## src/rtl/bcd_operand_entry_pkg.sv

```systemverilog
// bcd_operand_entry_pkg: shared FSM encodings, cursor and BCD constants
package bcd_operand_entry_pkg;
  typedef enum logic [2:0] {
    ST_EDIT_D0 = 3'd0,
    ST_EDIT_D1 = 3'd1,
    ST_EDIT_D2 = 3'd2,
    ST_EDIT_D3 = 3'd3,
    ST_EDIT_OP = 3'd4,
    ST_READY   = 3'd5
  } state_t;
  localparam logic [2:0] CURSOR_NONE = 3'd7;
  localparam logic [3:0] BCD_MAX = 4'd9;
  function automatic logic [3:0] bcd_inc(input logic [3:0] d);
    return (d >= BCD_MAX) ? 4'd0 : d + 4'd1;
  endfunction
endpackage

```

## src/rtl/bcd_operand_entry_button_debounce.sv

```systemverilog
// button_debounce: synchronise, debounce and edge-detect one raw button into a 1-cycle press pulse
module button_debounce #(
  parameter int DEBOUNCE_CYCLES = 500000,
  parameter int CNT_W = 19
) (
  input  logic CLOCK_50,
  input  logic reset,
  input  logic raw,
  output logic press
);
  logic r_s0, r_s1, r_level, r_prev, r_armed, r_press;
  logic [CNT_W-1:0] r_cnt;
  logic w_diff;
  // Until armed, the button must be seen released for a full debounce window, so a
  // button held through reset cannot produce a press when reset drops.
  assign w_diff = r_armed ? (r_s1 != r_level) : r_s1 == 1'b0;
  assign press = r_press;
  // Sync chain, debounce counter, accepted level and registered rising-edge pulse
  always_ff @(posedge CLOCK_50) begin
    if (reset) begin
      r_s0 <= 1'b0;
      r_s1 <= 1'b0;
      r_level <= 1'b0;
      r_prev <= 1'b0;
      r_armed <= 1'b0;
      r_press <= 1'b0;
      r_cnt <= '0;
    end else begin
      r_s0 <= raw;
      r_s1 <= r_s0;
      if (!w_diff) r_cnt <= '0;
      else if (r_cnt == CNT_W'(DEBOUNCE_CYCLES - 1)) begin
        r_cnt <= '0;
        if (r_armed) r_level <= r_s1;
        else r_armed <= 1'b1;
      end else r_cnt <= r_cnt + 1'b1;
      r_prev <= r_level;
      r_press <= r_level & ~r_prev;
    end
  end
endmodule

```

## src/rtl/bcd_operand_entry.sv

```systemverilog
// bcd_operand_entry: three-button sequential entry of two 2-digit BCD operands and an operator
module bcd_operand_entry
  import bcd_operand_entry_pkg::*;
#(
  parameter int DEBOUNCE_CYCLES = 500000,
  parameter int CNT_W = 19
) (
  input  logic       CLOCK_50,
  input  logic       reset,
  input  logic       btn_inc,
  input  logic       btn_next,
  input  logic       btn_enter,
  output logic [3:0] in1_10,
  output logic [3:0] in1_1,
  output logic [3:0] in2_10,
  output logic [3:0] in2_1,
  output logic       operator,
  output logic [2:0] cursor,
  output logic       operands_valid,
  output logic       load
);
  logic w_inc, w_next, w_enter;
  state_t r_state;
  logic [3:0] r_d0, r_d1, r_d2, r_d3;
  logic r_op, r_valid, r_load;
  logic [2:0] r_cursor;
  button_debounce #(.DEBOUNCE_CYCLES(DEBOUNCE_CYCLES), .CNT_W(CNT_W)) u_inc (
    .CLOCK_50(CLOCK_50), .reset(reset), .raw(btn_inc), .press(w_inc));
  button_debounce #(.DEBOUNCE_CYCLES(DEBOUNCE_CYCLES), .CNT_W(CNT_W)) u_next (
    .CLOCK_50(CLOCK_50), .reset(reset), .raw(btn_next), .press(w_next));
  button_debounce #(.DEBOUNCE_CYCLES(DEBOUNCE_CYCLES), .CNT_W(CNT_W)) u_enter (
    .CLOCK_50(CLOCK_50), .reset(reset), .raw(btn_enter), .press(w_enter));
  assign in1_10 = r_d0;
  assign in1_1 = r_d1;
  assign in2_10 = r_d2;
  assign in2_1 = r_d3;
  assign operator = r_op;
  assign cursor = r_cursor;
  assign operands_valid = r_valid;
  assign load = r_load;
  // Entry FSM: enter beats next beats inc; in edit states cursor mirrors the state code
  always_ff @(posedge CLOCK_50) begin
    if (reset) begin
      r_state <= ST_EDIT_D0;
      r_d0 <= 4'd0;
      r_d1 <= 4'd0;
      r_d2 <= 4'd0;
      r_d3 <= 4'd0;
      r_op <= 1'b0;
      r_cursor <= 3'd0;
      r_valid <= 1'b0;
      r_load <= 1'b0;
    end else begin
      r_load <= 1'b0;
      if (r_state == ST_READY) begin
        if (w_next) begin
          r_state <= ST_EDIT_D0;
          r_cursor <= 3'd0;
          r_valid <= 1'b0;
        end
      end else if (w_enter) begin
        r_state <= ST_READY;
        r_cursor <= CURSOR_NONE;
        r_valid <= 1'b1;
        r_load <= 1'b1;
      end else if (w_next) begin
        r_state <= (r_state == ST_EDIT_OP) ? ST_EDIT_D0 : state_t'(r_state + 3'd1);
        r_cursor <= (r_state == ST_EDIT_OP) ? 3'd0 : r_cursor + 3'd1;
      end else if (w_inc) begin
        case (r_state)
          ST_EDIT_D0: r_d0 <= bcd_inc(r_d0);
          ST_EDIT_D1: r_d1 <= bcd_inc(r_d1);
          ST_EDIT_D2: r_d2 <= bcd_inc(r_d2);
          ST_EDIT_D3: r_d3 <= bcd_inc(r_d3);
          ST_EDIT_OP: r_op <= ~r_op;
          default: ;
        endcase
      end
    end
  end
endmodule
```

## config.mk

```make
export PLATFORM = asap7
export DESIGN_NAME = bcd_operand_entry
export DESIGN_NICKNAME = d
export VERILOG_FILES = /design/src/rtl/bcd_operand_entry_pkg.sv /design/src/rtl/bcd_operand_entry_button_debounce.sv /design/src/rtl/bcd_operand_entry.sv
export SDC_FILE = /design/constraint.sdc
export NUM_CORES = 1
export LEC_CHECK = 0
export ABC_AREA = 1
export BUFFER_PORTS_ARGS = -buffer_cell BUFx2_ASAP7_75t_R
export CORE_ASPECT_RATIO = 2
export CORE_MARGIN = 1.2
export CORE_UTILIZATION = 60
export CORNER = TC
export DETAILED_ROUTE_END_ITERATION = 6
export HOLD_SLACK_MARGIN = 6.0
export PLACE_DENSITY = 0.83
export SLEW_MARGIN = 40
export SYNTH_ARGS = -nofsm -noshare
export SYNTH_HDL_FRONTEND = slang
export SYNTH_SLANG_ARGS = --single-unit
```

## constraint.sdc

```tcl
# times in ps, capacitances in fF
create_clock -name CLOCK_50 -period 290 [get_ports CLOCK_50]
set_input_delay 29 -clock CLOCK_50 [delete_from_list [all_inputs] [get_ports CLOCK_50]]
set_output_delay 29 -clock CLOCK_50 [all_outputs]
set_load 0.5 [all_outputs]
```

==> results of run 1 <==
-- Yosys cell counts --
master / instances
AND2x2_ASAP7_75t_R: 44
AND3x1_ASAP7_75t_R: 24
AND3x4_ASAP7_75t_R: 9
AND4x1_ASAP7_75t_R: 8
AO21x1_ASAP7_75t_R: 24
AOI211x1_ASAP7_75t_R: 4
AOI21x1_ASAP7_75t_R: 30
BUFx2_ASAP7_75t_R: 6
BUFx3_ASAP7_75t_R: 3
BUFx6f_ASAP7_75t_R: 1
DFFHQNx1_ASAP7_75t_R: 100
INVx1_ASAP7_75t_R: 90
INVx2_ASAP7_75t_R: 2
NAND2x1_ASAP7_75t_R: 80
NAND2x2_ASAP7_75t_R: 2
NAND3x1_ASAP7_75t_R: 15
NOR2x1_ASAP7_75t_R: 97
NOR2x2_ASAP7_75t_R: 4
NOR3x1_ASAP7_75t_R: 20
OA211x2_ASAP7_75t_R: 4
OA21x2_ASAP7_75t_R: 13
OAI21x1_ASAP7_75t_R: 15
OR3x1_ASAP7_75t_R: 10
OR4x1_ASAP7_75t_R: 2
XNOR2x2_ASAP7_75t_R: 3
XOR2x2_ASAP7_75t_R: 16
-- per-stage QoR --
stage / area [sq um] / worst slack [ps] / utilization / hold slack, ps / cells
floorplan: 78.60 / 12.23 / - / 25.98 / 626
global placement: 84.37 / 24.82 / 0.6583 / 49.83 / 774
detailed placement: 84.37 / 15.20 / 0.6583 / 50.26 / 774
CTS: 86.77 / 15.91 / 0.6769 / 12.66 / 796
global route: 86.77 / 0.6543 / 0.6769 / 9.953 / 796
finish: 86.77 / 14.09 / 0.6769 / 14.03 / 796
-- tightest hold or removal path: cells and delay by family --
kind                   cells  cell delay (ps)
buffers and inverters      3               48
AND/OR/NAND/NOR            1               19
-- where the power goes --
part / switching, W / leakage, nW / internal, W
clock: 0.000134 / 2.44 / 0.000115
combinational: 0.0000180 / 52.7 / 0.0000123
sequential: 0.00000311 / 22.0 / 0.000409
-- area by class of cell --
| cell class | instances | area (sq um) | area share |
|---|---|---|---|
| clock buffer | 13 | 1.706 | 0.01966 |
| tap | 118 | 3.441 | 0.03966 |
| timing repair buffer | 47 | 3.689 | 0.04251 |
| inverter | 92 | 4.053 | 0.04671 |
| multi-input combinational | 424 | 44.54 | 0.5134 |
| clock inverter | 2 | 0.1750 | 0.002016 |
| sequential | 100 | 29.16 | 0.3361 |
-- cell families (layout without fill, tap and decap cells) --
logic type             Yosys count  in the layout  synth area share
buffers and inverters          102            154           0.06233
flip-flops                     100            100            0.3710
AND/OR/NAND/NOR                315            315            0.4027
AO/OA/AOI/OAI                   90             90            0.1252
XOR/XNOR                        19             19           0.03877
-- worst paths after layout --
check / to / slack (ps) / depth (start not counted)
setup reg to reg: u_inc.r_cnt[18] / 14 / 8
hold reg to reg: u_inc.r_s1 / 50 / 1
hold / removal: u_inc.r_s0 / 14 / 4
setup / recovery: u_inc.r_cnt[18] / 14 / 8
-- registers in the layout, indices dropped and copies added (netlist names), 3 cells and up --
| name | cells |
|---|---|
| u_enter.r_cnt | 19 |
| u_inc.r_cnt | 19 |
| u_next.r_cnt | 19 |
| in1_10 | 4 |
| in1_1 | 4 |
| in2_10 | 4 |
| in2_1 | 4 |
| cursor | 3 |
| r_state | 3 |
-- layer usage --
layer,track usage,up-vias
M5,0.02357,0
M3,0.2033,138
M2,0.1338,2618
M1,-,2070
M7,0,-
M4,0.01487,25
M6,0,0
-- timing repair --
item	CTS	global route
endpoints found under the hold margin	5	0
resized for setup	0	0
endpoints found under the setup margin	0	0
hold buffers	7	0
==> impl.org, run 1 <==
** Status
- The flow ran to the end, and the final reports show no timing, DRC or antenna violations.

** Detailed routing
- Router iterations before antenna repair :: 6
- For this block, wires on M2 add up to 390 microns.
- DR WL M3 :: about 750 microns
- Number of remaining DRC errors :: 0
- Final wirelength :: between 1 and 1.5 mm
- Dividing the detail-routed via count by the number of cells gives slightly above 6.
- After detailed routing, the M4 layer carries 50 microns of wire.
- Total number of vias :: 4,851
- Dividing the detail-routed wire length by the instance count gives between 1.5 and 2 microns.
- Max layer used :: M5
- The count of nets left with antenna violations once routing finished came out at 0.
- Number of DRC markers after the initial detailed-route iteration :: 49

** Setup path
- Along the worst path, the maximum fanout reaches 5.
- Critical-path cell list :: NOR2x2 -> NAND2x2 -> NOR2x1 -> NAND2x1 -> NOR2x1 -> NAND2x1 -> AND2x2 -> NOR2x1
- Critical Path Start :: u_inc.r_cnt[0]
- Among all stages on the critical path, the largest delay is contributed by DFFHQNx1_ASAP7_75t_R.
- Startpoint types :: flop
- Data on the critical path arrives at its endpoint at 340 ps.
- CP endpoint kind :: flop
- The kind of cell with the highest combined delay along the critical path is simple AND/OR/NAND/NOR gates.
- The startpoint identified for the worst register-to-register timing path is u_inc.r_cnt[0].
- Most used cell, CP :: NOR2x1_ASAP7_75t_R
- CP required :: 354 ps
- Highest cell delay on the worst timing path :: 71 ps
- Worst setup path category :: flop to flop
- Together, buffers and inverters on the worst path number 0.

** Layout
- Count of fill cells added during filler insertion :: 697
- Area Growth Syn to Fin :: 10.39%
- Leaving out fill and tap cells, the most frequent cell in the layout is DFFHQNx1_ASAP7_75t_R.
- Leaving out fill and tap cells, the most frequent cells in the layout are 100 x DFFHQNx1_ASAP7_75t_R, 97 x NOR2x1_ASAP7_75t_R, 90 x INVx1_ASAP7_75t_R.
- The number of antenna diodes in the final layout is 0.
- Post-layout net count :: between 600 and 700
- Fraction of final layout cells sized beyond drive strength 1 :: 0.2345

** Floorplanning
- Num rows :: 59
- Effective utilization at floorplan :: 0.6132
- In this run the horizontal extent of the chip is 10.49 microns.
- The die is 18.59 microns tall.
- In this run the count of I/O pins placed on the die edge is 27.
- The die covers approximately 200 sq um.
- The total area inside the core boundary comes to 128.2 sq um.

** Synthesis
- Each instance of the synthesized netlist takes up on average 0.1256 sq um.
- Post-synth top area cell :: DFFHQNx1_ASAP7_75t_R
- Synth unique cells :: 26
- Synthesis produced 626 cells.
- Part of the Yosys area used for sequential elements :: 0.3710
- Flip-flop and latch count after synthesis :: 100
- For this run, the number of Yosys warnings is 1.
- Yosys attributes the largest share of cell area to DFFHQNx1_ASAP7_75t_R 37%, NOR2x1_ASAP7_75t_R 11%, NAND2x1_ASAP7_75t_R 8.9%.
- When the netlist entered floorplanning its net count stood at 631.
- Fraction of synthesized cell area taken by the top area cell type :: 0.3710
- Cell area after synthesis :: 78.60 sq um

** Global routing
- Pin count of the biggest net entering global routing :: 22
- Summed over all layers, the global routing overflow is 0.
- First-pass GRT wire length :: 2.072 mm
- Number of global-route vias before repair :: 5,028
- Global Route Usage Sum :: 0.07913

** STA
- Summed over all failing endpoints, the final setup total negative slack is 0 ps.
- The worst pin sits at a relative slew slack of 0.7398.
- RSZ-0062 raised after global routing :: no
- Setup violations remaining at the end of the flow were counted as 0.
- Subtracting the final worst setup slack from the clock period gives 275.9 ps.
- The hold violation count in the final report was 0.
- The count of pins over their slew limit came to 0.
- Post-route fraction of the period consumed by the critical path :: 0.9514
- At the pin with the least slew margin, the transition time is 83.25 ps.
- Static timing analysis puts the maximum clock frequency at 3624 MHz.
- Clock tree skew after final layout :: 5.925 ps

** Clock tree
- Later-pin clock latency in the skew report :: around 68 ps
- In this run, CTS created clock tree buffers numbering 9.
- Clock tree synthesis selected as its root buffer the cell BUFx4_ASAP7_75t_R.
- Clock tree from TritonCTS :: done
- Counting every sink on the clock net gives 100.
- Buffers added to address setup during post-CTS repair amount to 0.
- After clock tree synthesis, the clock-pin slew on the worst setup and hold paths is 28 ps.
- Level count of the clock H-tree :: 3
- Counting along the longest clock path gives a buffer depth of 2.

** Power and ir drop
- Leakage dissipation :: 77.05 nW
- PwrDens :: 7968 nW/um^2
- The design draws 0.0006913 W.
- Worst IR drop on VDD :: between 3000 and 4000 uV

** Placed design
- Port bufs :: 26
- Once detailed placement completed, the half-perimeter wirelength came to 979.2 microns.
- At the end of routability-driven placement, the weighted congestion stood at about 0.58.

** Worst hold path
- The min-delay analysis places its worst path in the category primary input to flop.
- Worst hold start :: btn_inc

** Job
- The tool flagged a number of max-cap violations equal to 0.
Note: power is estimated with default switching activity, not from simulation.
==> run 2, diff against run 1 <==
--- a/config.mk
+++ b/config.mk
@@ -9,11 +9,11 @@
 export BUFFER_PORTS_ARGS = -buffer_cell BUFx2_ASAP7_75t_R
 export CORE_ASPECT_RATIO = 2
 export CORE_MARGIN = 1.2
-export CORE_UTILIZATION = 60
+export CORE_UTILIZATION = 62
 export CORNER = TC
 export DETAILED_ROUTE_END_ITERATION = 6
 export HOLD_SLACK_MARGIN = 6.0
-export PLACE_DENSITY = 0.83
+export PLACE_DENSITY = 0.85
 export SLEW_MARGIN = 40
 export SYNTH_ARGS = -nofsm -noshare
 export SYNTH_HDL_FRONTEND = slang
==> impl.org, run 2 (synthesis results as in run 1) <==
** Status
- Run status :: finished, final reports clean

** STA
- Count of final max-slew check failures :: 0 (unchanged)
- Total negative slack for setup checks :: 0 ps (unchanged)
- Final hold violation count :: 0 (unchanged)
- Max Clock Freq :: 3580 MHz (-1.2%)
- The setup clock skew after layout came to 4.920 ps (-1.005 ps).
- Setup repair after global routing left no endpoint under its margin.
- Endpoints failing setup :: 0 (unchanged)
- Slew at the pin closest to its max-slew limit :: 104.4 ps (+21.13 ps)
- Min Clock Period, post-route :: 279.4 ps (+3.445 ps)
- The worst slew slack as a fraction of its limit is 0.6738 (-0.06603).
- The final critical-path share of the clock period came to 0.9633 (+0.01188).

** Layout
- Compared with the post-synthesis result, the final layout area differs by 10.98%.
- The library cell used most frequently in the layout, excluding fill and tap cells, is DFFHQNx1_ASAP7_75t_R.
- The share of post-route cells with drive strength above 1 is 0.2345 (unchanged).
- The count of antenna diodes in the layout came to 0 (unchanged).
- In the final layout, the registers with the most flip-flops are u_enter.r_cnt x19, u_inc.r_cnt x19, u_next.r_cnt x19.
- The final cell count without fillers is 794 (-0.25%).
- The net count of the finished layout was 678 (-0.15%).
- Most used cells in the layout excluding fill and tap cells :: 100 x DFFHQNx1_ASAP7_75t_R, 97 x NOR2x1_ASAP7_75t_R, 90 x INVx1_ASAP7_75t_R

** Placed design
- Placer congestion estimate :: 0.5647 (-3.2%)
- Post-DP HPWL :: 954.2 microns (-2.6%)
- Cells after DPL :: 772 (-0.26%)
- Port bufs :: 26 (unchanged)

** Clock tree
- The clock slew at the register clock pins of the worst setup and hold paths is 29 ps (about the same).
- Later-pin clock latency in the skew report :: 67 ps (about the same)
- CTS Root Buffer Type :: BUFx4_ASAP7_75t_R
- Cells resized by post-CTS repair :: 0 (unchanged)
- The number of clock sinks seen by CTS came to 100 (unchanged).
- Level count of the clock H-tree :: 3 (unchanged)
- Number of buffers created by CTS :: 9 (unchanged)
- Clock tree from TritonCTS :: done
- Number of buffers between clock root and the deepest sink :: 2 (unchanged)

** Detailed routing
- Router iterations before antenna repair :: 4 (-2)
- The wire length the detailed router placed on M2 is 405 microns (+3.8%).
- The count of unresolved DRC violations after routing was 0 (unchanged).
- The wire length after detailed routing was 1.191 mm (-1.7%).
- Detail-routed net length per standard cell :: 1.500 microns (-1.5%)
- Total number of vias :: 4,840 (-0.23%)
- The average via count per standard cell came to 6.096 (about the same).
- M4 routed wirelength :: 34 microns (-32%)
- The number of nets still failing antenna checks after routing was 0 (unchanged).
- The total length of routed M3 wires was 725 microns (-2.8%).
- Number of DRC markers after the initial detailed-route iteration :: 66 (+35%)

** Global routing
- The total global routing overflow came to 0 (unchanged).
- First-pass GRT wire length :: 2.067 mm (-0.24%)
- The maximum number of pins on one net before global-route repair is 22 (unchanged).
- The via count of the first global-routing pass was 5,054 (+0.52%).
- Global Route Usage Sum :: 0.07943 (+0.0003014)

** Setup path
- Arrival time of data at the critical path endpoint :: 333 ps (-7 ps)
- The slack of the worst reg-to-reg path was 11 ps (-3 ps).
- The worst setup path is captured at a flop.
- Highest net fanout along the worst path :: 16 (+11)
- CP required :: 343 ps (-11 ps)
- The worst setup path is of the flop to flop kind.
- STA classifies the critical path startpoint as a flop.

** Power and ir drop
- PwrDens :: 8440 nW/um^2 (+5.9%)
- The leakage power of the design was 77.86 nW (+1.0%).
- Worst IR drop on VDD :: 2815 uV (-18%)

** Floorplanning
- Number of ports placed on the die boundary :: 27 (unchanged)
- The number of rows created at floorplan was 58 (-1.7%).
- Overall die area :: 189.8 sq um (-2.7%)
- The die extent in x was 10.36 microns (-1.3%).
- Chip height :: 18.32 microns (-1.4%)
- The initial core utilization came to 0.6366 (+0.02339).
- The placeable core region is 123.5 sq um (-3.7%).

** Job
- Max cap viols :: 0 (unchanged)

** Worst hold path
- The worst hold path belongs to the class primary input to flop.
-- run 2: changes by cell type in the layout (fill, tap and decap cells not counted) --
| cell | change |
|---|---|
| BUFx4f_ASAP7_75t_R | +2 |
| BUFx2_ASAP7_75t_R | -3 |
| INVx5_ASAP7_75t_R | -1 |
| BUFx3_ASAP7_75t_R | -1 |
| BUFx6f_ASAP7_75t_R | +1 |
| BUFx24_ASAP7_75t_R | +1 |
| INVx6_ASAP7_75t_R | +1 |
-- run 2: metrics by stage --
step	hold WS (ps)	setup slack (ps)	power (W)	util	cell area [sq um]
final	10.15	10.65	0.0007362	0.7065	87.23
after global routing	9.152	2.165	0.0007522	0.7065	87.23
after CTS	8.941	15.73	0.0007400	0.7065	87.23
after detailed placement	50.03	16.10	0.0004599	0.6834	84.37
after global placement	50.00	24.33	0.0004594	0.6834	84.37
after floorplan	25.98	12.23	0.0004545	-	78.60
-- run 2: layout make-up --
type / instances / area [sq um]
tap: 116 / 3.383
fill: 668 / 36.23
clock inverter: 2 / 0.1895
sequential: 100 / 29.16
multi-input combinational: 424 / 44.54
timing repair buffer: 46 / 3.674
clock buffer: 14 / 2.231
inverter: 92 / 4.053
-- run 2: critical path, cell delays in order, from the launching register on --
cell	delay, ps
DFFHQNx1_ASAP7_75t_R	71
NOR2x2_ASAP7_75t_R	23
NAND2x2_ASAP7_75t_R	26
NOR2x2_ASAP7_75t_R	21
INVx2_ASAP7_75t_R	18
NOR2x2_ASAP7_75t_R	17
AOI21x1_ASAP7_75t_R	16
BUFx6f_ASAP7_75t_R	27
INVx2_ASAP7_75t_R	22
AOI21x1_ASAP7_75t_R	17
-- run 2: path summary, 6_finish.rpt --
path                                   endpoint      startpoint  cells after the start
worst max-delay path            u_inc.r_cnt[15]  u_inc.r_cnt[0]                      9
worst min-delay path              u_inc.r_level           reset                      5
worst max register to register  u_inc.r_cnt[15]  u_inc.r_cnt[0]                      9
worst min register to register       u_inc.r_s1      u_inc.r_s0                      1
-- run 2: what timing repair did --
| item | 4_1_cts | 5_1_grt |
|---|---|---|
| endpoints found under the hold margin | 3 | 0 |
| hold buffers | 6 | 0 |
| setup buffers | 0 | 0 |
-- run 2: power breakdown --
part,total [W],switching [W],internal (W)
Sequential,0.000412,0.00000314,0.000409
Combinational,0.0000308,0.0000181,0.0000127
Clock,0.000293,0.000138,0.000155
Total,0.000736,0.000159,0.000577
-- run 2: routing by layer --
layer / vias to the layer above / global-route usage / part of all wire
M7: - / 0 / 0
M6: 0 / 0 / 0
M5: 0 / 0.02321 / 0.021
M4: 23 / 0.01403 / 0.029
M3: 104 / 0.2021 / 0.61
M2: 2644 / 0.1371 / 0.34
M1: 2069 / - / -
==> run 3, diff against run 2 <==
--- a/config.mk
+++ b/config.mk
@@ -5,11 +5,10 @@
 export SDC_FILE = /design/constraint.sdc
 export NUM_CORES = 1
 export LEC_CHECK = 0
-export ABC_AREA = 1
 export BUFFER_PORTS_ARGS = -buffer_cell BUFx2_ASAP7_75t_R
 export CORE_ASPECT_RATIO = 2
 export CORE_MARGIN = 1.2
-export CORE_UTILIZATION = 62
+export CORE_UTILIZATION = 61
 export CORNER = TC
 export DETAILED_ROUTE_END_ITERATION = 6
 export HOLD_SLACK_MARGIN = 6.0
==> impl.org, run 3 <==
** Power and ir drop
- Total power after layout :: 0.0007074 W (-3.9%)
- PwrDens :: 9620 nW/um^2 (+14%)
- Sw Share :: 0.2290 (+0.01290)
- Leakage dissipation :: 71.44 nW (-8.2%)
- The share of power burned in registers is 0.583 (+0.023).
- The worst ir drop on vdd is 3053 uV (+8.5%).
- The clock network fraction of total power was 0.373 (-0.025).
- Switching Power :: 0.0001620 W (+1.8%)
- The combinational group share of total power was 0.043 (about the same).
- The internal power was 0.0005453 W (-5.5%).

** Job
- The max-cap violation count was 0 (unchanged).

** Placed design
- The HPWL after detailed placement was 761.7 microns (-20%).
- Port bufs :: 26 (unchanged)
- Placed Instance Area :: 70.89 sq um (-16%)
- The pre-CTS worst setup slack was 1.551 ps (-14.55 ps).
- Placer congestion estimate :: 0.5574 (-1.3%)
- Cells after DPL :: 638 (-17%)

** STA
- Slew at the pin closest to its max-slew limit :: 95.77 ps (-8.605 ps)
- Min Clock Period, post-route :: 283.1 ps (+3.743 ps)
- Setup repair after global routing left no endpoint under its margin.
- The final setup slack of the worst path came to 6.904 ps (-3.743 ps).
- Final hold violation count :: 0 (unchanged)
- The count of pins over their slew limit came to 0 (unchanged).
- The highest attainable clock frequency is 3532 MHz (-1.3%).
- The setup clock skew after layout is 4.917 ps (-0.002700 ps).
- Endpoints failing setup :: 0 (unchanged)
- Tightest slew margin relative to the limit :: 0.7007 (+0.02689)
- Hold Slack :: 7.548 ps (-2.601 ps)
- Post-route fraction of the period consumed by the critical path :: 0.9762 (+0.01291)

** Synthesis
- The synthesized area per cell is 0.1308 sq um (+4.2%).
- The share of synthesized area occupied by flip-flops and latches came to 0.4521 (+0.08109).
- Synth unique cells :: 27 (+3.8%)
- Share of synthesized registers carrying an async set or reset :: 0 (unchanged)
- The number of synthesis warnings was 1 (unchanged).
- By instance count, the leading cell after synthesis is DFFHQNx1_ASAP7_75t_R.
- Mapped Nets :: 498 (-21%)
- The synthesized cell area came to 64.50 sq um (-18%).
- Post-synth top area cell :: DFFHQNx1_ASAP7_75t_R
- Predominant post-synthesis flop cell :: DFFHQNx1_ASAP7_75t_R
- Area contributors post-synth :: DFFHQNx1_ASAP7_75t_R 45%, AND3x1_ASAP7_75t_R 7.5%, NAND2x1_ASAP7_75t_R 6.0%
- Flip-flop and latch count after synthesis :: 100 (unchanged)
- Commonest cells in the netlist :: 100 x DFFHQNx1_ASAP7_75t_R, 55 x AND3x1_ASAP7_75t_R, 50 x INVx1_ASAP7_75t_R, 44 x NAND2x1_ASAP7_75t_R, 32 x AND2x2_ASAP7_75t_R
- The area share of the leading cell type in the synthesized netlist was 0.4521 (+0.08109).
- Cells after Synth :: 493 (-21%)

** Detailed routing
- Router iterations before antenna repair :: 4 (unchanged)
- The number of DRC markers after the initial detailed-route iteration was 43 (-35%).
- The count of unresolved DRC violations after routing was 0 (unchanged).
- Total number of vias :: 4,237 (-12%)
- The number of nets still failing antenna checks after routing is 0 (unchanged).
- The wire length after detailed routing is 1.018 mm (-15%).
- Post-route M2 wirelength :: 334 microns (-18%)
- M4 routed wirelength :: 53 microns (+56%)
- The average via count per standard cell was 6.410 (+5.2%).
- The routed wire length per instance came to 1.540 microns (+2.7%).
- DR WL M3 :: 605 microns (-17%)

** Global routing
- The first-pass GRT wire length was 1.739 mm (-16%).
- The total global-route track usage came to 0.07986 (+0.0004286).
- Leftover overflow at the end of global routing :: 0 (unchanged)
- The via count of the first global-routing pass was 4,300 (-15%).
- The maximum number of pins on one net before global-route repair is 24 (+9.1%).

** Layout
- Post-layout instance area :: 73.54 sq um (-16%)
- Count of antenna diodes in the layout :: 0 (unchanged)
- The largest registers in the layout are u_enter.r_cnt x19, u_inc.r_cnt x19, u_next.r_cnt x19.
- Area Growth Syn to Fin :: 14.01%
- Most used cells in the layout excluding fill and tap cells :: 100 x DFFHQNx1_ASAP7_75t_R, 54 x AND3x1_ASAP7_75t_R, 50 x INVx1_ASAP7_75t_R
- Post-layout net count :: 555 (-18%)
- The final cell count without fillers came to 661 (-17%).
- The share of post-route cells with drive strength above 1 was 0.2991 (+0.06459).
- Leaving out fill and tap cells, the most frequent cell in the layout is DFFHQNx1_ASAP7_75t_R.

** Setup path
- The maximum fanout count along the critical path is 6 (-10).
- CP endpoint kind :: flop
- The required time at the endpoint of the critical path is 344 ps (about the same).
- Worst setup path category :: flop to flop
- STA classifies the critical path startpoint as a flop.
- The critical path data arrival time is 337 ps (+5 ps).

** Clock tree
- Clock tree from TritonCTS :: done
- Later-pin clock latency in the skew report :: 66 ps (about the same)
- Level count of the clock H-tree :: 3 (unchanged)
- The number of clock sinks seen by CTS is 100 (unchanged).
- The maximum root-to-sink buffer count came to 2 (unchanged).
- CTS Root Buffer Type :: BUFx4_ASAP7_75t_R
- Number of buffers created by CTS :: 9 (unchanged)
- The clock slew at the register clock pins of the worst setup and hold paths came to 29 ps (about the same).

** Floorplanning
- The overall die height was 16.94 microns (-7.5%).
- The placeable core region came to 102.8 sq um (-17%).
- The initial core utilization was 0.6276 (-0.009026).
- Number of ports placed on the die boundary :: 27 (unchanged)
- The total die area came to 163.8 sq um (-14%).
- The die extent in x is 9.671 microns (-6.7%).
- Num rows :: 53 (-8.6%)

** Worst hold path
- The min-delay analysis places its worst path in the category primary input to flop.

** Status
- Run status :: finished, final reports clean
-- run 3: changes by cell type after synthesis, moves of 14 or more --
cell,previous run,this run
OR4x1_ASAP7_75t_R,2,19
AOI21x1_ASAP7_75t_R,30,11
AND3x1_ASAP7_75t_R,24,55
OR2x2_ASAP7_75t_R,0,17
INVx1_ASAP7_75t_R,90,50
NAND3x1_ASAP7_75t_R,15,1
OR3x1_ASAP7_75t_R,10,30
NOR3x1_ASAP7_75t_R,20,1
NAND2x1_ASAP7_75t_R,80,44
NOR2x1_ASAP7_75t_R,97,17
-- run 3: timing repair --
item	4_1_cts	5_1_grt
pin swaps	0	1
setup buffers	0	1
gates resized for setup	1	0
hold endpoints to repair	3	0
hold buffers	6	0
setup endpoints to repair	6	1
-- run 3: metrics by stage --
step / TNS (ps) / util
after floorplan: -101.8 / -
after global placement: 0 / 0.6897
after detailed placement: 0 / 0.6897
after CTS: 0 / 0.7147
after global routing: 0 / 0.7156
final: 0 / 0.7156
-- run 3: cell families after synthesis --
kind of cell    synth area share
buf+inv                  0.05719
compound gates            0.1112
flops                     0.4521
xor+xnor                 0.03752
simple gates              0.3420
-- run 3: area by class of cell --
| cell class | instances | area [sq um] |
|---|---|---|
| Tap cell | 106 | 3.091 |
| Timing Repair Buffer | 66 | 5.307 |
| Sequential cell | 100 | 29.16 |
| Clock buffer | 12 | 1.677 |
| Inverter | 50 | 2.187 |
| Clock inverter | 4 | 0.4374 |
| Multi-Input combinational cell | 323 | 31.68 |
| Fill cell | 537 | 29.23 |
-- run 3: worst paths after layout --
check             depth (start not counted)  slack [ps]           start               to
setup reg to reg                          6           7  u_inc.r_cnt[6]  u_inc.r_cnt[16]
hold / removal                            3           8           reset   u_inc.r_cnt[3]
hold reg to reg                           1          48    u_inc.r_prev      u_inc.press
setup / recovery                          6           7  u_inc.r_cnt[6]  u_inc.r_cnt[16]
-- run 3: routing by layer --
layer  up-vias  track usage  share of wire
M7           -            0              0
M6           0            0              0
M5           0      0.02494          0.025
M4          31      0.02155          0.052
M3         153       0.1929           0.59
M2        2262       0.1409           0.33
M1        1791            -              -
-- run 3: critical path: stages (launching register included) --
cell and delay [ps]:
DFFHQNx1_ASAP7_75t_R 68, OR4x1_ASAP7_75t_R 49, OR5x1_ASAP7_75t_R 53, BUFx3_ASAP7_75t_R 27, OR3x1_ASAP7_75t_R 35, NAND2x1_ASAP7_75t_R 13
AND3x1_ASAP7_75t_R 26
-- run 3: power groups by stage --
stage	clock network [W]	registers [W]	logic, W
floorplan	0	0.000433	0.0000206
global placement	0	0.000431	0.0000285
detailed placement	0	0.000431	0.0000291
CTS	0.000266	0.000413	0.0000306
global route	0.000276	0.000413	0.0000319
finish	0.000264	0.000413	0.0000305
